**src/rtl/task5.sv**
```systemverilog
// Single-round baccarat engine: free-running 1..13 card counter, rising-edge
// step on KEY[0] deals the current counter value into the next hand slot,
// drawing rules decide the third cards, six 7-segment card displays, scores
// and win lights on LEDR.
// Optional macro GAME_RESTART_EN: a step in DONE clears the table and starts
// a new round (counter unaffected). Undefined: DONE holds until reset.

// Card rank to active-low 7-segment pattern (gfedcba); 0 and 14..15 blank.
module task5_seg (
   input  logic [3:0] card_i,
   output logic [6:0] seg_o
);
   // Plain lookup of the rank glyph
   always_comb begin
      seg_o = 7'b1111111;
      case (card_i)
         4'd1:  seg_o = 7'b0001000;
         4'd2:  seg_o = 7'b0100100;
         4'd3:  seg_o = 7'b0110000;
         4'd4:  seg_o = 7'b0011001;
         4'd5:  seg_o = 7'b0010010;
         4'd6:  seg_o = 7'b0000010;
         4'd7:  seg_o = 7'b1111000;
         4'd8:  seg_o = 7'b0000000;
         4'd9:  seg_o = 7'b0010000;
         4'd10: seg_o = 7'b1000000;
         4'd11: seg_o = 7'b1100001;
         4'd12: seg_o = 7'b0011000;
         4'd13: seg_o = 7'b0001001;
         default: seg_o = 7'b1111111;
      endcase
   end
endmodule

module task5 (
   input  logic       CLOCK_50,
   input  logic       reset,
   input  logic [3:0] KEY,
   output logic [9:0] LEDR,
   output logic [6:0] HEX0,
   output logic [6:0] HEX1,
   output logic [6:0] HEX2,
   output logic [6:0] HEX3,
   output logic [6:0] HEX4,
   output logic [6:0] HEX5
);
   // Slots 0..2 are player cards 1..3, slots 3..5 dealer cards 1..3.
   localparam int NUM_SLOTS = 6;

   typedef enum logic [2:0] {PC1, DC1, PC2, DC2, PC3, DC3, DONE} state_t;

   state_t                     state_q, state_d;
   logic [3:0]                 cnt_q, cnt_d;
   logic                       hist_q;
   logic                       step;
   logic [NUM_SLOTS-1:0][3:0]  card_q, card_d;
   logic [NUM_SLOTS-1:0][6:0]  seg;
   logic [3:0]                 pscore, dscore, dscore_dc2, tval;
   logic                       done, pwin, dwin;

   // Baccarat point value: 1..9 face value, 10/J/Q/K and empty count 0
   function automatic logic [3:0] cval(input logic [3:0] c);
      return (c <= 4'd9) ? c : 4'd0;
   endfunction

   // Hand total mod 10
   function automatic logic [3:0] score3(input logic [3:0] a, input logic [3:0] b,
                                         input logic [3:0] c);
      logic [4:0] s, m;
      s = 5'(cval(a)) + 5'(cval(b)) + 5'(cval(c));
      m = s % 5'd10;
      return m[3:0];
   endfunction

   assign step       = KEY[0] & ~hist_q;
   assign cnt_d      = (cnt_q == 4'd13) ? 4'd1 : cnt_q + 4'd1;
   assign pscore     = score3(card_q[0], card_q[1], card_q[2]);
   assign dscore     = score3(card_q[3], card_q[4], card_q[5]);
   // Dealer total including the second dealer card being loaded this edge
   assign dscore_dc2 = score3(card_q[3], cnt_q, 4'd0);
   assign tval       = cval(cnt_q);

   // Registers: counter, key history, cards and game state
   always_ff @(posedge CLOCK_50 or posedge reset) begin
      if (reset) begin
         cnt_q   <= 4'd1;
         hist_q  <= 1'b0;
         card_q  <= '0;
         state_q <= PC1;
      end else begin
         cnt_q   <= cnt_d;
         hist_q  <= KEY[0];
         card_q  <= card_d;
         state_q <= state_d;
      end
   end

   // Next state and card loads; each step deals exactly one card
   always_comb begin
      state_d = state_q;
      card_d  = card_q;
      if (step) begin
         case (state_q)
            PC1: begin card_d[0] = cnt_q; state_d = DC1; end
            DC1: begin card_d[3] = cnt_q; state_d = PC2; end
            PC2: begin card_d[1] = cnt_q; state_d = DC2; end
            DC2: begin
               card_d[4] = cnt_q;
               // Player hand is already complete here; dealer includes new card
               if (pscore >= 4'd8 || dscore_dc2 >= 4'd8) state_d = DONE;
               else if (pscore <= 4'd5)                  state_d = PC3;
               else if (dscore_dc2 <= 4'd5)              state_d = DC3;
               else                                      state_d = DONE;
            end
            PC3: begin
               card_d[2] = cnt_q;
               // Dealer draws on the player's third-card value
               if ((dscore <= 4'd2) ||
                   (dscore == 4'd3 && tval != 4'd8) ||
                   (dscore == 4'd4 && tval >= 4'd2 && tval <= 4'd7) ||
                   (dscore == 4'd5 && tval >= 4'd4 && tval <= 4'd7) ||
                   (dscore == 4'd6 && tval >= 4'd6 && tval <= 4'd7))
                  state_d = DC3;
               else
                  state_d = DONE;
            end
            DC3: begin card_d[5] = cnt_q; state_d = DONE; end
            DONE: begin
`ifdef GAME_RESTART_EN
               card_d  = '0;
               state_d = PC1;
`else
               state_d = DONE;
`endif
            end
            default: state_d = PC1;
         endcase
      end
   end

   assign done = (state_q == DONE);
   assign pwin = done && (pscore >= dscore);
   assign dwin = done && (dscore >= pscore);
   assign LEDR = {dwin, pwin, dscore, pscore};

   for (genvar i = 0; i < NUM_SLOTS; i++) begin : g_seg
      task5_seg u_seg (.card_i(card_q[i]), .seg_o(seg[i]));
   end

   assign HEX0 = seg[0];
   assign HEX1 = seg[1];
   assign HEX2 = seg[2];
   assign HEX3 = seg[3];
   assign HEX4 = seg[4];
   assign HEX5 = seg[5];
endmodule

```
**config.mk**
```make
export PLATFORM = asap7
export DESIGN_NAME = task5
export DESIGN_NICKNAME = d
export VERILOG_FILES = /design/src/rtl/task5.sv
export SDC_FILE = /design/constraint.sdc
export NUM_CORES = 1
export LEC_CHECK = 0
export ABC_AREA = 0
export BUFFER_PORTS_ARGS = -buffer_cell BUFx2_ASAP7_75t_R
export CAP_MARGIN = 15
export CORE_MARGIN = 0.5
export CORE_UTILIZATION = 40
export CORNER = TC
export CTS_BUF_LIST = BUFx8_ASAP7_75t_R
export DETAILED_ROUTE_END_ITERATION = 16
export HOLD_SLACK_MARGIN = 12.0
export PLACE_DENSITY = 0.59
export SYNTH_ARGS = -nofsm -noshare
export SYNTH_HDL_FRONTEND = slang
export SYNTH_SLANG_ARGS = --single-unit
```
**constraint.sdc**
```tcl
# times in ps, capacitances in fF
create_clock -name CLOCK_50 -period 824 [get_ports CLOCK_50]
set_input_delay 123.6 -clock CLOCK_50 [delete_from_list [all_inputs] [get_ports CLOCK_50]]
set_output_delay 123.6 -clock CLOCK_50 [all_outputs]
set_load 2 [all_outputs]
```
**asap7_excerpts/config.mk**
```make
# Some lines of asap7/config.mk
# The design's config.mk overrides what is set with ?=.
export DONT_USE_CELLS          = *x1p*_ASAP7* *xp*_ASAP7*
export DONT_USE_CELLS          += SDF* ICG*
export MIN_ROUTING_LAYER       ?= M2
export MIN_CLK_ROUTING_LAYER   ?= M4
export MAX_ROUTING_LAYER       ?= M7
```
**asap7_excerpts/tech.lef**
```lef
# Some lines of asap7/lef/asap7_tech_1x_201209.lef
LAYER M2
  TYPE ROUTING ;
  DIRECTION HORIZONTAL ;
  WIDTH 0.018 ;
  PITCH 0.045 0.036 ;
END M2
LAYER M3
  TYPE ROUTING ;
  DIRECTION VERTICAL ;
  PITCH 0.036 ;
  WIDTH 0.018 ;
END M3
LAYER M4
  TYPE ROUTING ;
  DIRECTION HORIZONTAL ;
  PITCH 0.048 ;
  WIDTH 0.024 ;
END M4
LAYER M5
  TYPE ROUTING ;
  DIRECTION VERTICAL ;
  PITCH 0.048 ;
  WIDTH 0.024 ;
END M5
LAYER M6
  TYPE ROUTING ;
  DIRECTION HORIZONTAL ;
  PITCH 0.064 ;
  WIDTH 0.032 ;
END M6
LAYER M7
  TYPE ROUTING ;
  DIRECTION VERTICAL ;
  PITCH 0.064 ;
  WIDTH 0.032 ;
  TYPE ROUTING ;
  DIRECTION VERTICAL ;
END M7
# Some lines of asap7/lef/asap7sc7p5t_28_R_1x_220121a.lef
SITE asap7sc7p5t
  CLASS CORE ;
  SIZE 0.054 BY 0.270 ;
END asap7sc7p5t
```
**asap7_excerpts/setRC.tcl**
```tcl
# Some lines of asap7/setRC.tcl
# Resistance in kohm and capacitance in fF, per um of wire. Final timing uses extracted values instead.
set_layer_rc -layer M2 -resistance 4.62311E-02 -capacitance 1.84542E-01
set_layer_rc -layer M3 -resistance 3.63251E-02 -capacitance 1.53955E-01
set_layer_rc -layer M4 -resistance 2.03083E-02 -capacitance 1.89434E-01
set_layer_rc -layer M5 -resistance 1.93005E-02 -capacitance 1.71593E-01
set_layer_rc -layer M6 -resistance 1.18619E-02 -capacitance 1.76146E-01
set_layer_rc -layer M7 -resistance 1.25311E-02 -capacitance 1.47030E-01
set_wire_rc -signal -resistance 3.23151E-02 -capacitance 1.73323E-01
set_wire_rc -clock -resistance 5.13971E-02 -capacitance 1.44549E-01
```
**asap7_excerpts/cells.lib**
```liberty
/* An excerpt, not the whole library; the values are those that the flow read. It holds, for a
   selection of cell families, the type with the most instances after synthesis of run 1. It also
   covers part of the worst setup path after synthesis of run 1. Delay tables are given for some
   arcs of that path, cut to the rows and columns near its slews and loads. Of an arc's conditions,
   only those that set its delay on the path are kept. Further tables are examples, with their first
   few index points only. All files have the units and conditions of the first. Other cells,
   attributes and tables are omitted. */
/* asap7/lib/NLDM/asap7sc7p5t_AO_RVT_TT_nldm_211120.lib.gz */
library (asap7sc7p5t_AO_RVT_TT_nldm_211120) {
  delay_model : table_lookup;
  capacitive_load_unit (1,ff);
  leakage_power_unit : "1pW";
  time_unit : "1ps";
  voltage_unit : "1V";
  nom_temperature : 25;
  nom_voltage : 0.7;
  operating_conditions (PVT_0P7V_25C) {
    process : 1;
    temperature : 25;
    voltage : 0.7;
  }
  lu_table_template (delay_template_7x7_x1) {
    variable_1 : input_net_transition;
    variable_2 : total_output_net_capacitance;
  }
  power_lut_template (power_template_7x7_x1) {
    variable_1 : input_transition_time;
    variable_2 : total_output_net_capacitance;
  }
  cell (AO21x1_ASAP7_75t_R) {
    area : 0.08748;
    leakage_power () {
      value : 121.333;
    }
    pin (Y) {
      direction : output;
      function : "(A1 * A2) + (B)";
      internal_power () {
        related_pin : "B";
        when : "(!A1 * !A2)";
        rise_power (power_template_7x7_x1) {
          index_1 ("5, 10, 20");
          index_2 ("0.72, 1.44, 2.88");
          values ( \
            "0.101072, 0.105126, 0.108445", \
            "0.096912, 0.100737, 0.104178", \
            "0.092836, 0.0960597, 0.100402" \
          );
        }
      }
    }
    pin (A1) {
      direction : input;
      capacitance : 0.556025;
    }
    pin (A2) {
      direction : input;
      capacitance : 0.57002;
    }
    pin (B) {
      direction : input;
      capacitance : 0.570737;
    }
  }
  cell (AOI21x1_ASAP7_75t_R) {
    area : 0.11664;
    pin (Y) {
      direction : output;
      function : "(!A1 * !B) + (!A2 * !B)";
      timing () {
        related_pin : "A1";
        timing_sense : negative_unate;
        timing_type : combinational;
        cell_fall (delay_template_7x7_x1) {
          index_1 ("10, 20, 40, 80");
          index_2 ("0.36, 0.72, 1.44");
          values ( \
            "8.50124, 9.59464, 11.6793", \
            "10.8871, 12.3065, 14.8763", \
            "13.9507, 15.9235, 19.3821", \
            "17.9599, 20.5863, 25.2465" \
          );
        }
      }
    }
    pin (A1) {
      direction : input;
      capacitance : 1.11252;
    }
    pin (A2) {
      direction : input;
      capacitance : 0.963289;
    }
    pin (B) {
      direction : input;
      capacitance : 1.13437;
    }
  }
}
/* asap7/lib/NLDM/asap7sc7p5t_INVBUF_RVT_TT_nldm_220122.lib.gz */
library (asap7sc7p5t_INVBUF_RVT_TT_nldm_211120) {
  cell (INVx1_ASAP7_75t_R) {
    area : 0.04374;
    leakage_power () {
      value : 51.1588;
    }
    pin (Y) {
      direction : output;
      function : "!A";
    }
    pin (A) {
      direction : input;
      capacitance : 0.619928;
    }
  }
}
/* asap7/lib/NLDM/asap7sc7p5t_OA_RVT_TT_nldm_211120.lib.gz */
library (asap7sc7p5t_OA_RVT_TT_nldm_211120) {
  lu_table_template (delay_template_7x7_x1) {
    variable_1 : input_net_transition;
    variable_2 : total_output_net_capacitance;
  }
  power_lut_template (power_template_7x7_x1) {
    variable_1 : input_transition_time;
    variable_2 : total_output_net_capacitance;
  }
  cell (OA211x2_ASAP7_75t_R) {
    area : 0.11664;
    pin (Y) {
      direction : output;
      function : "(A1 * B * C) + (A2 * B * C)";
      timing () {
        related_pin : "A2";
        timing_sense : positive_unate;
        timing_type : combinational;
        cell_fall (delay_template_7x7_x1) {
          index_1 ("10, 20, 40");
          index_2 ("1.44, 2.88, 5.76");
          values ( \
            "32.887, 36.8456, 43.1907", \
            "35.7935, 39.7477, 46.1009", \
            "42.454, 46.3592, 52.7151" \
          );
        }
      }
    }
    pin (A1) {
      direction : input;
      capacitance : 0.488092;
    }
    pin (A2) {
      direction : input;
      capacitance : 0.516908;
    }
    pin (B) {
      direction : input;
      capacitance : 0.393812;
    }
    pin (C) {
      direction : input;
      capacitance : 0.404454;
    }
  }
  cell (OA21x2_ASAP7_75t_R) {
    area : 0.10206;
    leakage_power () {
      value : 177.822;
    }
    pin (Y) {
      direction : output;
      function : "(A1 * B) + (A2 * B)";
      internal_power () {
        related_pin : "B";
        when : "(!A1 * A2)";
        rise_power (power_template_7x7_x1) {
          index_1 ("5, 10");
          index_2 ("1.44, 2.88");
          values ( \
            "0.171632, 0.179926", \
            "0.167973, 0.176017" \
          );
        }
      }
    }
    pin (A1) {
      direction : input;
      capacitance : 0.554684;
    }
    pin (A2) {
      direction : input;
      capacitance : 0.584891;
    }
    pin (B) {
      direction : input;
      capacitance : 0.572654;
    }
  }
}
/* asap7/lib/NLDM/asap7sc7p5t_SIMPLE_RVT_TT_nldm_211120.lib.gz */
library (asap7sc7p5t_SIMPLE_RVT_TT_nldm_211120) {
  lu_table_template (delay_template_7x7_x1) {
    variable_1 : input_net_transition;
    variable_2 : total_output_net_capacitance;
  }
  cell (FAx1_ASAP7_75t_R) {
    area : 0.20412;
    pin (CON) {
      direction : output;
      function : "(!A * !B) + (!A * !CI) + (!B * !CI)";
      timing () {
        related_pin : "B";
        timing_sense : negative_unate;
        timing_type : combinational;
        when : "(!A * CI)";
        cell_rise (delay_template_7x7_x1) {
          index_1 ("5, 10, 20");
          index_2 ("2.88, 5.76, 11.52");
          values ( \
            "37.8687, 60.2859, 104.902", \
            "39.2851, 61.7625, 106.419", \
            "42.4856, 65.0766, 109.92" \
          );
        }
      }
    }
    pin (SN) {
      direction : output;
      function : "(A * B * !CI) + (A * !B * CI) + (!A * B * CI) + (!A * !B * !CI)";
    }
    pin (A) {
      direction : input;
      capacitance : 1.82696;
    }
    pin (B) {
      direction : input;
      capacitance : 1.99671;
    }
    pin (CI) {
      direction : input;
      capacitance : 1.49446;
    }
  }
  cell (OR4x2_ASAP7_75t_R) {
    area : 0.11664;
    pin (Y) {
      direction : output;
      function : "(A) + (B) + (C) + (D)";
      timing () {
        related_pin : "B";
        timing_sense : positive_unate;
        timing_type : combinational;
        cell_fall (delay_template_7x7_x1) {
          index_1 ("5, 10");
          index_2 ("2.88, 5.76");
          values ( \
            "47.8234, 55.2315", \
            "48.8869, 56.2745" \
          );
        }
      }
    }
    pin (A) {
      direction : input;
      capacitance : 0.594252;
    }
    pin (B) {
      direction : input;
      capacitance : 0.551577;
    }
    pin (C) {
      direction : input;
      capacitance : 0.548324;
    }
    pin (D) {
      direction : input;
      capacitance : 0.565738;
    }
  }
}
```
# --- After elaboration in Yosys (flattened, before gate mapping) ---
# Memory sizes are Yosys's and may differ from the RTL's.
# Index checks and enable logic that the tools add are counted.
classes:
  add_sub_neg: 6
  div_mod_pow: 3
  magnitude_cmp: 18
  n_eq_ne: 12
  muxes: 13
  n_bitwise: 2
  n_reduce_logical: 22
ops:
  columns: ["cell", "count"]
  rows:
  - ["two-way mux 4 bit", 8]
  - ["less-or-equal comparator 4 bit (second input constant)", 7]
  - ["case mux 3 bit (6 select lines)", 1]
  - ["adder 4 x 4 -> 5 bit", 3]
  - ["modulo 5 x 4 -> 5 bit (second input constant)", 3]
  - ["== test 4 x 3 -> 1 bit (second input constant)", 3]
  - ["less-or-equal comparator 4 x 3 -> 1 bit (second input constant)", 3]
  - ["AND reduction 2 bit", 6]
  - ["adder 5 x 4 -> 5 bit", 2]
  - ["== test 3 bit (second input constant)", 3]
  - ["logical AND 1 bit", 9]
  - ["greater-or-equal comparator 4 x 3 -> 1 bit (second input constant)", 2]
  - ["greater-or-equal comparator 4 bit", 2]
  - ["greater-or-equal comparator 4 bit (second input constant)", 2]
  - ["== test 3 x 2 -> 1 bit (second input constant)", 2]
  - ["two-way mux 3 bit", 2]
  - ["logical OR 1 bit", 5]
  - ["adder 4 x 1 -> 4 bit (second input constant)", 1]
  - ["== test 4 x 2 -> 1 bit (second input constant)", 1]
  - ["== test 4 bit (second input constant)", 1]
  - ["greater-or-equal comparator 4 x 2 -> 1 bit (second input constant)", 1]
  - ["less-or-equal comparator 4 x 2 -> 1 bit (second input constant)", 1]
  - ["two-way mux 2 bit", 2]
  - ["!= test 4 bit (second input constant)", 1]
  - ["other kinds (5)", 5]
totals:
  ff_bits: 32
  romBits: 672
  inputBits: 6
  out_inout_bits: 52
  word_cells: 91
  mem_count: 6
memory_table:
  columns: ["name", "depth", "word_bits", "read_ports", "rd_clocked_by_memory_dff", "write_ports", "line", "source"]
  rows:
  - ["(no name shown)", 16, 7, 1, 0, 0, "16", "case (card_i)"]
  - ["(no name shown)", 16, 7, 1, 0, 0, "16", null]
  - ["(no name shown)", 16, 7, 1, 0, 0, "16", null]
  - ["(no name shown)", 16, 7, 1, 0, 0, "16", null]
  - ["(no name shown)", 16, 7, 1, 0, 0, "16", null]
  - ["(no name shown)", 16, 7, 1, 0, 0, "16", null]

# --- Longest topological paths before layout ---
# Gate-level depths: netlist of run 1.
logic_depth:
  word_depth: 13
  mapped_depth: 17
  depth_no_buf: 15

# --- Cells and area by module ---
# Synthesis of run 1 repeated with hierarchy kept, for this count alone.
hier_totals:
  cells_unflattened: 517
  area_unflattened_um2: 60.040
modules_own_cells:
  columns: ["mod", "n_inst", "cells_per_inst", "area_per_inst_um2", "seq_area_each_um2"]
  rows:
  - ["task5", 1, 337, 42.646, 12.131]
  - ["task5_seg at g_seg[4].u_seg ...", 2, 30, 2.931, 0.000]
  - ["task5_seg at g_seg[0].u_seg", 1, 31, 2.901, 0.000]
  - ["task5_seg at g_seg[1].u_seg", 1, 30, 2.901, 0.000]
  - ["task5_seg at g_seg[3].u_seg", 1, 29, 2.872, 0.000]
  - ["task5_seg at g_seg[2].u_seg", 1, 30, 2.858, 0.000]

# --- Least setup slack after synthesis of run 1 ---
# No wires, ideal clock.
synth_timing:
  kind: "register to output"
  start: "register card_q[13] (netlist name)"
  end: "output LEDR[8]"
  arrival_ps: 646.0
  required_ps: 700.4
  slack_ps: 54.4
  path_stages_with_launch: 17
  path_buffers: 2
  path_cell_list: "DFFASRHQNx1 > BUFx2 > AOI21x1 > OR2x2 > FAx1 > INVx1 > OR3x1 > FAx1 > INVx1 > OA211x2 > OA21x2 > OR4x2 > NAND2x2 > XNOR2x1 > OR4x1 > OA211x2 > BUFx2"
synth_via:
  elab_chain_cells: 7
synth_rtl:
  columns: ["item", "line", "source"]
  rows:
  - ["start, declared", "56", "logic [NUM_SLOTS-1:0][3:0] card_q, card_d;"]
  - ["start signal, assigned", "93", "card_q <= card_d;"]
  - ["less-or-equal comparator 4 bit", "63", "return (c <= 4'd9) ? c : 4'd0;"]
  - ["two-way mux 4 bit (*)", "63", null]
  - ["adder 4 x 4 -> 5 bit (*)", "70", "s = 5'(cval(a)) + 5'(cval(b)) + 5'(cval(c));"]
  - ["adder 5 x 4 -> 5 bit (*)", "70", null]
  - ["modulo 5 x 4 -> 5 bit (*)", "71", "m = s % 5'd10;"]
  - ["greater-or-equal comparator 4 bit (*)", "142", "assign pwin = done && (pscore >= dscore);"]
  - ["logical AND 1 bit (*)", "142", null]
  - ["end, declared", "39", "output logic [9:0] LEDR,"]
# Every way passes the cells marked *; elsewhere a longest branch is shown, timed or not.

# --- Final worst setup path of run 1 ---
layout_timing:
  start: "register card_q[5] (netlist name)"
  end: "output LEDR[8]"
# The elaborated chain is that of the path after synthesis.

# --- Cells and area after synthesis of run 1, for the excerpt's cell types ---
synth_cell_usage:
  columns: ["cell_type", "count", "total_area_um2"]
  rows:
  - ["AO21x1", 65, 5.686]
  - ["INVx1", 50, 2.187]
  - ["OA21x2", 42, 4.287]
  - ["OA211x2", 17, 1.983]
  - ["AOI21x1", 11, 1.283]
  - ["FAx1", 9, 1.837]
  - ["OR4x2", 1, 0.117]
  - ["types not in the excerpt (38)", 334, 43.638]
  - ["total", 529, 61.017]

# --- Slew, load and delay along the worst setup path after synthesis of run 1 ---
# No wires, ideal clock.
synth_launch:
  kind: "register to output"
  launch_clk_at_ps: 0.0
synth_arcs:
  columns: ["cell_type", "pins", "edge_in_out", "input_transition_ps", "load_cap_fF", "cell_delay_ps"]
  rows:
  - ["DFFASRHQNx1", "CLK->QN", "rise->rise", 0.0, 5.58, 76.5]
  - ["BUFx2", "A->Y", "rise->rise", 61.8, 7.05, 43.8]
  - ["AOI21x1", "A1->Y", "rise->fall", 35.5, 1.07, 16.7]
  - ["OR2x2", "B->Y", "fall->fall", 18.4, 2.00, 28.1]
  - ["FAx1", "B->CON", "fall->rise", 13.3, 3.88, 48.1]
  - ["INVx1", "A->Y", "rise->fall", 85.5, 1.71, 26.1]
  - ["OR3x1", "A->Y", "fall->fall", 29.8, 1.83, 37.6]
  - ["FAx1", "A->SN", "fall->rise", 19.6, 3.96, 96.3]
  - ["INVx1", "A->Y", "rise->fall", 118.0, 1.83, 30.4]
  - ["OA211x2", "B->Y", "fall->fall", 35.8, 0.58, 43.8]
  - ["OA21x2", "A2->Y", "fall->fall", 12.7, 0.55, 23.8]
  - ["OR4x2", "B->Y", "fall->fall", 8.4, 3.14, 49.2]
  - ["NAND2x2", "A->Y", "fall->rise", 23.6, 3.80, 21.8]
  - ["XNOR2x1", "A->Y", "rise->fall", 26.0, 0.59, 10.8]
  - ["OR4x1", "A->Y", "fall->fall", 13.4, 1.48, 37.6]
  - ["OA211x2", "A2->Y", "fall->fall", 19.6, 0.53, 33.2]
  - ["BUFx2", "A->Y", "fall->fall", 12.5, 2.00, 22.3]
synth_path_end:
  arrival_ps: 646.0
  required_ps: 700.4
  slack_ps: 54.4

==> results of run 1 <==
## final cells by class
cell class | instances | area share, %
multi-input combinational | 400 | 63.3
sequential | 32 | 17.9
inverter | 54 | 3.57
tie | 32 | 2.07
timing repair buffer | 66 | 7.36
clock buffer | 7 | 1.81
tap | 90 | 3.88
clock inverter | 1 | 0.108
## sequential cells by signal, summed over array words and instances, names as in the netlist
| signal | flops |
|---|---|
| card_q | 24 |
| cnt_q | 4 |
| state_q | 3 |
| hist_q | 1 |
## routing by layer
layer	vias to the layer above	routed length, microns	share of wire, %
M1	1897	-	-
M2	2717	531	43
M3	249	590	47
M4	32	103	8.2
M5	0	23	1.8
M6	0	0	0
M7	-	0	0
## stage by stage
stage          cells  setup slack [ps]  util, %  area (sq um)
6_report         682              41.2     45.5          67.7
4_1_cts          682              40.6     45.5          67.7
3_3_place_gp     674              97.0     44.6          66.4
2_1_floorplan    560              54.4        -          62.4
5_1_grt          682              21.4     45.5          67.7
3_5_place_dp     674              94.9     44.6          66.4
## worst reg2reg max path, stage by stage (launching register included)
cell and delay [ps]:
DFFASRHQNx1 86, INVx1 49, AND2x2 38, FAx1 75, NOR2x1 32, FAx1 30
XNOR2x2 41, XNOR2x2 34, INVx1 20, AND3x1 27, OA21x2 29, OR3x1 22
AOI21x1 9, OA211x2 32, AO221x1 34, AOI21x1 13
## placed cells by master (no fill, tap or decap), types with 7 or more instances in the layout
cell type | netlist | final
DFFASRHQNx1 | 32 | 32
NOR2x1 | 26 | 26
NAND2x1 | 38 | 38
XNOR2x2 | 12 | 12
AO21x1 | 65 | 65
OR3x1 | 14 | 14
BUFx3 | 2 | 12
AO32x1 | 9 | 9
OR4x1 | 7 | 7
AND3x1 | 32 | 32
BUFx2 | 33 | 54
FAx1 | 9 | 9
AOI21x1 | 11 | 11
AO22x1 | 12 | 12
TIEHIx1 | 1 | 32
MAJx2 | 7 | 7
OA21x2 | 42 | 42
BUFx8 | 0 | 7
OR2x2 | 17 | 17
AND2x2 | 35 | 35
INVx1 | 50 | 50
OA211x2 | 17 | 17
## final timing paths
check / startpoint / end / slack (ps) / cells after the start
max: card_q[5]$_DFFE_PP0P_ / LEDR[8] / 41 / 16
min: KEY[0] / hist_q$_DFF_PP0_ / 82 / 1
max reg2reg: card_q[5]$_DFFE_PP0P_ / state_q[1]$_DFFE_PP0P_ / 238 / 15
min reg2reg: card_q[1]$_DFFE_PP0P_ / card_q[1]$_DFFE_PP0P_ / 93 / 3
max in group asynchronous: reset / cnt_q[0]$_DFF_PP1_ / 659 / 3
min in group asynchronous: reset / card_q[0]$_DFFE_PP0P_ / 112 / 3
## logic make-up (layout without fill, tap and decap cells)
logic type,count (synthesis),in the layout,synth area share (%)
other,1,32,0.0717
adders and majority gates,16,16,4.52
and+or+nand+nor,185,185,28.1
DFF,32,32,19.9
buffers and inverters,96,128,9.82
xor gates and xnor gates,16,16,4.28
AOI/OAI and AO/OA,183,183,33.3
==> results.json, run 1 <==
{
  "synth.top_cells.by_count": "65 x AO21x1, 50 x INVx1, 42 x OA21x2",
  "syn_area_per_cell_sq_um": 0.115,
  "fp.dieW_microns": 13.4,
  "clock_skew_ps": 2.63,
  "worst_path_largest_cell_delay_ps": 86,
  "ios": 58,
  "ys_top_cells_by_area": "DFFASRHQNx1 20%, AO21x1 9.3%, OA21x2 7.0%",
  "postCtsSetupRepairBufs": 0,
  "fillers": 838,
  "hold_path_class": "in2reg",
  "clk_latency_ps": 48,
  "crit_buf_inv": 4,
  "synthToLayoutAreaGrowth_pct": 11.0,
  "diodes": 0,
  "maxSlewHeadroom_pct": 60.7,
  "synth_top_area_share_pct": 19.9,
  "multi_input_area_sq_um": 42.9,
  "worst_path_max_delay_cell": "DFFASRHQNx1",
  "dieHeight_microns": 13.4,
  "drt_iter0_markers": 133,
  "die_area_sq_um": 178,
  "clock-root-buffer": "BUFx8",
  "async_flop_share_pct": 100,
  "htree_levels": 2,
  "seq_area_frac_synth_pct": 19.9,
  "drt-pass1-iter-count": 4,
  "crit_family": "XOR/XNOR gates",
  "setup_viol": 0,
  "cts_tree": "done",
  "fmax_mhz": 1280,
  "cts_hold_buf": 0,
  "worstMarginPinSlew_ps": 126,
  "gp_congestion": 0.572,
  "rsz0062_at_grt": "false",
  "worstPathCellList": "INVx1 -> AND2x2 -> FAx1 -> NOR2x1 -> FAx1 -> XNOR2x2 -> XNOR2x2 -> INVx1 -> XNOR2x2 -> OA21x2 -> OA21x2 -> INVx1 -> XNOR2x1 -> OR4x1 -> OA211x2 -> BUFx2",
  "critPathLaunchType": "flop",
  "endpoint_kind": "primary output",
  "grtUsagem4_pct": 2.06,
  "finalCriticalPeriod_ps": 783,
  "ys_ff_latch": 32,
  "regArea_sq_um": 12.1,
  "vias": 4895,
  "dp_hpwl_microns": 974,
  "hold_viol": 0,
  "detail_route.vias_per_cell": 7.18,
  "ant_nets": 0,
  "clockBufferDepth": 2,
  "numPortBuffers": 54,
  "grt_pass1_wl_microns": 2030,
  "nets": 606,
  "use_m3_pct": 16.7,
  "grt_max_degree": 33,
  "cts-resized-gates": 0,
  "grt_usage_pct": 8.61,
  "initial_core_util_pct": 41.0,
  "worstPathArrival_ps": 659,
  "syn-instance-count": 529,
  "cts_num_sinks": 32,
  "core_sq_um": 149,
  "drive_gt1_share_pct": 38.5,
  "crit_path_max_fanout": 8,
  "synth.most_common_cell": "AO21x1",
  "wl_microns": 1250,
  "synthDistinctLibCells": 45,
  "post_drt_wl_per_cell_microns": 1.83,
  "worst_hold_slack_ps": 82.0,
  "synth_area_sq_um": 61.0,
  "use_m2_pct": 21.5,
  "critical_path_class": "reg2out",
  "grt-ovfl-total": 0,
  "top_usage_layer": "M2",
  "grt_pass1_vias": 4360,
  "yosys_warnings": 1,
  "fin_crit_sh_pct": 95.0,
  "outcome": "finished clean",
  "numCtsBuffers": 5,
  "drc_errors": 0,
  "synth_top_cell_by_area": "DFFASRHQNx1",
  "clk_pin_slew_worst_paths_ps": 15,
  "num_rows": 45,
  "finalMaxSlewViolations": 0,
  "fin_tns_setup_ps": 0,
  "max_cap_viol_count": 0,
  "synth_ff_type": "DFFASRHQNx1",
  "required_ps": 700
}
Power of run 1 is not shown: default switching activity piles up to over one toggle a cycle in this logic, so the estimate is an artifact.
==> inputs of run 2 (changes only) <==
--- a/config.mk
+++ b/config.mk
@@ -8,13 +8,16 @@
 export ABC_AREA = 0
 export BUFFER_PORTS_ARGS = -buffer_cell BUFx2_ASAP7_75t_R
 export CAP_MARGIN = 15
+export CELL_PAD_IN_SITES_DETAIL_PLACEMENT = 0
+export CELL_PAD_IN_SITES_GLOBAL_PLACEMENT = 2
 export CORE_MARGIN = 0.5
-export CORE_UTILIZATION = 40
+export CORE_UTILIZATION = 38
 export CORNER = TC
 export CTS_BUF_LIST = BUFx8_ASAP7_75t_R
 export DETAILED_ROUTE_END_ITERATION = 16
+export GPL_TIMING_DRIVEN = 0
 export HOLD_SLACK_MARGIN = 12.0
-export PLACE_DENSITY = 0.59
+export PLACE_DENSITY = 0.82
 export SYNTH_ARGS = -nofsm -noshare
 export SYNTH_HDL_FRONTEND = slang
 export SYNTH_SLANG_ARGS = --single-unit
==> run 2 against run 1 <==
  * Register-to-register slack worse by 3 ps
  * Maximum frequency fell by 2.2%
  * Non-clock buffer count up 39
  * Via count up 4.4%
  * Die area rose by 4.9%
  * Sequential share of layout area is 0.82 points lower
  * Sequential cell count stayed put
  * Clock skew is 0.60 ps lower
  * First-iteration DRC count down 15%
  * Final cell count up 6.0%
  * Largest cell class unchanged
==> results.json, run 2 (synthesis gave the netlist of run 1 again) <==
{
  "endpoint_kind": "primary output",
  "fillers": 899,
  "clk_latency_ps": 47,
  "dieHeight_microns": 13.7,
  "required_ps": 700,
  "fin_tns_setup_ps": 0,
  "setup_viol": 0,
  "dp_hpwl_microns": 1030,
  "cts_num_sinks": 32,
  "final_common_cell": "BUFx2",
  "detail_route.vias_per_cell": 7.07,
  "num_rows": 46,
  "crit_path_max_fanout": 10,
  "die_area_sq_um": 187,
  "core_sq_um": 156,
  "vias": 5109,
  "initial_core_util_pct": 39.0,
  "grt_pass1_vias": 4429,
  "worstPathArrival_ps": 677,
  "ant_nets": 0,
  "drc_errors": 0,
  "maxSlewHeadroom_pct": 10.6,
  "fmax_mhz": 1250,
  "max_cap_viol_count": 0,
  "drive_gt1_share_pct": 42.3,
  "fin_crit_sh_pct": 97.2,
  "largest_reg_flops": 24,
  "clk_pin_slew_worst_paths_ps": 15,
  "critical_path_class": "reg2out",
  "numCtsBuffers": 5,
  "grt_max_degree": 33,
  "numPortBuffers": 54,
  "top_register": "card_q",
  "fin_area_sq_um": 71.0,
  "outcome": "finished clean",
  "hold_viol": 0,
  "mostFrequentLayoutCells": "86 x BUFx2, 65 x AO21x1, 50 x INVx1, 42 x OA21x2, 38 x NAND2x1",
  "clock-root-buffer": "BUFx8",
  "largestRegisters": "card_q (24), cnt_q (4), state_q (3)",
  "post_drt_wl_per_cell_microns": 1.89,
  "critPathLaunchType": "flop",
  "htree_levels": 2,
  "finalCriticalPeriod_ps": 801,
  "diodes": 0,
  "rsz0062_at_grt": "false",
  "nets": 645,
  "drt-pass1-iter-count": 3,
  "finalCoreUtilization_pct": 45.4,
  "clockBufferDepth": 2,
  "hold_path_class": "in2reg",
  "gp_congestion": 0.539,
  "clock_skew_ps": 2.02,
  "grt_usage_pct": 8.95,
  "wl_microns": 1370,
  "worst_hold_slack_ps": 82.6,
  "finalMaxSlewViolations": 0,
  "worstMarginPinSlew_ps": 286,
  "grt_pass1_wl_microns": 2150,
  "ios": 58,
  "cts_tree": "done",
  "synthToLayoutAreaGrowth_pct": 16.3,
  "place_area_sq_um": 69.0,
  "fp.dieW_microns": 13.7,
  "drt_iter0_markers": 113,
  "grt-ovfl-total": 0
}
run 2: worst max-delay path, cell delays in order, from the launching register on:
cell and delay, ps:
DFFASRHQNx1 77, BUFx3 39, AOI21x1 17, OR2x2 28, FAx1 32, INVx1 23
OR3x1 38, FAx1 31, BUFx4f 34, INVx1 32, OA211x2 52, OA21x2 25
OR4x2 50, NAND2x2 24, XNOR2x1 12, OR4x1 38, OA211x2 34, BUFx2 19
BUFx2 20
run 2: timing repair:
item                       in CTS  in global routing
hold buffers                    0                  0
pin swaps                       2                  2
setup buffers                   3                  6
gates cloned                    0                  0
setup endpoints to repair       3                  1
resized for setup               0                  1
run 2: worst paths after layout:
kind / from / endpoint / slack [ps] / depth (start not counted)
setup reg to reg: card_q[13]$_DFFE_PP0P_ / state_q[0]$_DFFE_PP0P_ / 235 / 16
hold / removal: KEY[0] / hist_q$_DFF_PP0_ / 83 / 1
max in group asynchronous: reset / cnt_q[0]$_DFF_PP1_ / 570 / 2
setup / recovery: card_q[13]$_DFFE_PP0P_ / LEDR[8] / 23 / 18
hold reg to reg: card_q[9]$_DFFE_PP0P_ / card_q[9]$_DFFE_PP0P_ / 88 / 2
min in group asynchronous: reset / card_q[0]$_DFFE_PP0P_ / 148 / 2
run 2: per-stage QoR:
step | setup WS (ps) | instances
floorplan | 54.4 | 560
global placement | -29.6 | 706
detailed placement | -40.3 | 706
CTS | 1.08 | 717
global route | 0.152 | 723
finish | 23.4 | 723
run 2: layout make-up:
class                           instances  area (sq um)  area share (%)
Multi-Input combinational cell        400          42.9            60.4
Sequential cell                        32          12.1            17.1
Timing Repair Buffer                   63          4.72            6.66
Buffer                                 42          3.59            5.05
Tap cell                               92          2.68            3.78
Inverter                               54          2.42            3.41
Tie cell                               32          1.40            1.97
Clock buffer                            6          1.05            1.48
Clock inverter                          2         0.117           0.164
run 2: layer usage:
layer  share of wire [%]  wire length (microns)  vias to the layer above  GRT usage [%]
M1                     -                      -                     1978              -
M2                    45                    611                     2858           23.6
M3                    47                    646                      240           17.1
M4                   6.5                     89                       33           1.68
M5                   1.7                     23                        0           1.02
M6                     0                      0                        0              0
M7                     0                      0                        -              0
Power of run 2 is left out for the same reason.
==> inputs of run 3 (changes only) <==
--- a/config.mk
+++ b/config.mk
@@ -15,7 +15,6 @@
 export CORNER = TC
 export CTS_BUF_LIST = BUFx8_ASAP7_75t_R
 export DETAILED_ROUTE_END_ITERATION = 16
-export GPL_TIMING_DRIVEN = 0
 export HOLD_SLACK_MARGIN = 12.0
 export PLACE_DENSITY = 0.82
 export SYNTH_ARGS = -nofsm -noshare
==> run 3 against run 2 <==
  * Setup slack improved by 6.5 ps
  * Routed wire length decreased by 4.5%
  * Register-to-register slack lost 9 ps
  * First-iteration DRC count decreased by 0.88%
  * Design area decreased by 4.7%
  * Die area stayed put
  * Highest routed layer unchanged
==> results.json, run 3 (synthesis gave the netlist of run 1 again) <==
{
  "clk_pin_slew_worst_paths_ps": 15,
  "hold_path_class": "in2reg",
  "crit_buf_inv": 3,
  "cts_hold_buf": 0,
  "fmax_mhz": 1260,
  "gp_congestion": 0.544,
  "drt-pass1-iter-count": 4,
  "finalCriticalPeriod_ps": 794,
  "final_common_cell": "AO21x1",
  "ios": 58,
  "crit_path_max_fanout": 10,
  "post_drt_wl_per_cell_microns": 1.91,
  "mostFrequentLayoutCells": "65 x AO21x1, 54 x BUFx2, 50 x INVx1, 42 x OA21x2, 38 x NAND2x1",
  "ant_nets": 0,
  "wl_m4_microns": 100,
  "worst_path_max_delay_cell": "DFFASRHQNx1",
  "crit_family": "simple AND/OR/NAND/NOR gates",
  "grt_pass1_vias": 4453,
  "initial_core_util_pct": 39.0,
  "num_rows": 46,
  "cts_tree": "done",
  "rsz0062_at_grt": "false",
  "core_sq_um": 156,
  "worstPathCellList": "INVx1 -> AND2x2 -> FAx1 -> FAx1 -> INVx1 -> OA211x2 -> OA21x2 -> OR4x2 -> NAND2x2 -> XNOR2x1 -> OR4x1 -> OA211x2 -> BUFx2",
  "clock-root-buffer": "BUFx8",
  "endpoint_kind": "primary output",
  "numCtsBuffers": 5,
  "place_inst": 676,
  "drc_errors": 0,
  "critical_path_class": "reg2out",
  "drt_iter0_markers": 112,
  "critPathLaunchType": "flop",
  "cts_num_sinks": 32,
  "regArea_sq_um": 12.1,
  "grt_pass1_wl_microns": 2100,
  "outcome": "finished clean",
  "largest_reg_flops": 24,
  "fp.dieW_microns": 13.7,
  "grt_usage_pct": 8.60,
  "fin_tns_setup_ps": 0,
  "stdcell_count": 684,
  "clock_skew_ps": 2.36,
  "postCtsSetupRepairBufs": 0,
  "fin_crit_sh_pct": 96.4,
  "clk_latency_ps": 47,
  "vias": 4991,
  "synthToLayoutAreaGrowth_pct": 10.8,
  "diodes": 0,
  "wl_microns": 1310,
  "clockBufferDepth": 2,
  "required_ps": 700,
  "largestRegisters": "card_q (24), cnt_q (4), state_q (3)",
  "multi_input_area_sq_um": 42.9,
  "die_area_sq_um": 187,
  "worst_path_largest_cell_delay_ps": 96,
  "cts-resized-gates": 0,
  "nets": 606,
  "wl_m2_microns": 557,
  "fillers": 893,
  "max_cap_viol_count": 0,
  "dieHeight_microns": 13.7,
  "hold_viol": 0,
  "grt_max_degree": 33,
  "finalMaxSlewViolations": 0,
  "top_register": "card_q",
  "detail_route.vias_per_cell": 7.30,
  "setup_viol": 0,
  "worstMarginPinSlew_ps": 179,
  "dr.max_layer_used": "M5",
  "maxSlewHeadroom_pct": 44.2,
  "numPortBuffers": 54,
  "htree_levels": 2,
  "ff2ff_setup_slack_ps": 226,
  "drive_gt1_share_pct": 38.5,
  "wl_m3_microns": 626,
  "grt-ovfl-total": 0,
  "worstPathArrival_ps": 671,
  "dp_hpwl_microns": 1000
}
-- run 3: cell types whose count changed in the layout (fill, tap and decap cells not counted) --
cell / delta
BUFx6f: -6
BUFx4f: -1
BUFx2: -32
-- run 3: metal layers --
layer | GRT usage, % | vias up
M1 | - | 1899
M3 | 16.8 | 253
M5 | 0.976 | 0
M7 | 0 | -
M4 | 1.55 | 37
M6 | 0 | 0
M2 | 22.4 | 2802
-- run 3: per-stage QoR --
stage	worst slack, ps	utilization (%)	instance area (sq um)	hold WS [ps]
finish	29.9	43.3	67.6	82.6
detailed placement	82.7	42.5	66.5	93.7
floorplan	54.4	-	62.4	81.1
global placement	87.5	42.5	66.5	93.0
CTS	30.7	43.3	67.6	82.6
global route	7.87	43.3	67.6	81.8
-- run 3: final timing paths --
check / cells past startpoint / startpoint / endpoint
worst max-delay path: 13 / card_q[14]$_DFFE_PP0P_ / LEDR[8]
worst min-delay path: 1 / KEY[0] / hist_q$_DFF_PP0_
worst max register to register: 15 / card_q[5]$_DFFE_PP0P_ / state_q[1]$_DFFE_PP0P_
worst min register to register: 3 / card_q[23]$_DFFE_PP0P_ / card_q[23]$_DFFE_PP0P_
max in group asynchronous: 3 / reset / cnt_q[0]$_DFF_PP1_
min in group asynchronous: 3 / reset / card_q[1]$_DFFE_PP0P_
-- run 3: final cells by class --
cell class | instances | area share (%)
Timing Repair Buffer | 66 | 7.37
Sequential cell | 32 | 17.9
Tap cell | 92 | 3.97
Clock buffer | 6 | 1.55
Multi-Input combinational cell | 400 | 63.4
Clock inverter | 2 | 0.172
Tie cell | 32 | 2.07
Inverter | 54 | 3.58
-- run 3: worst reg2reg max path: stages, from the launching register on --
cell and delay, ps:
DFFASRHQNx1 87, INVx1 50, AND2x2 40, FAx1 77, NOR2x1 32, FAx1 30, XNOR2x2 41, XNOR2x2 34
INVx1 22, AND3x1 27, OA21x2 30, OR3x1 22, AOI21x1 9, OA211x2 32, AO221x1 34, AOI21x1 14
Power of run 3 is left out for the same reason.
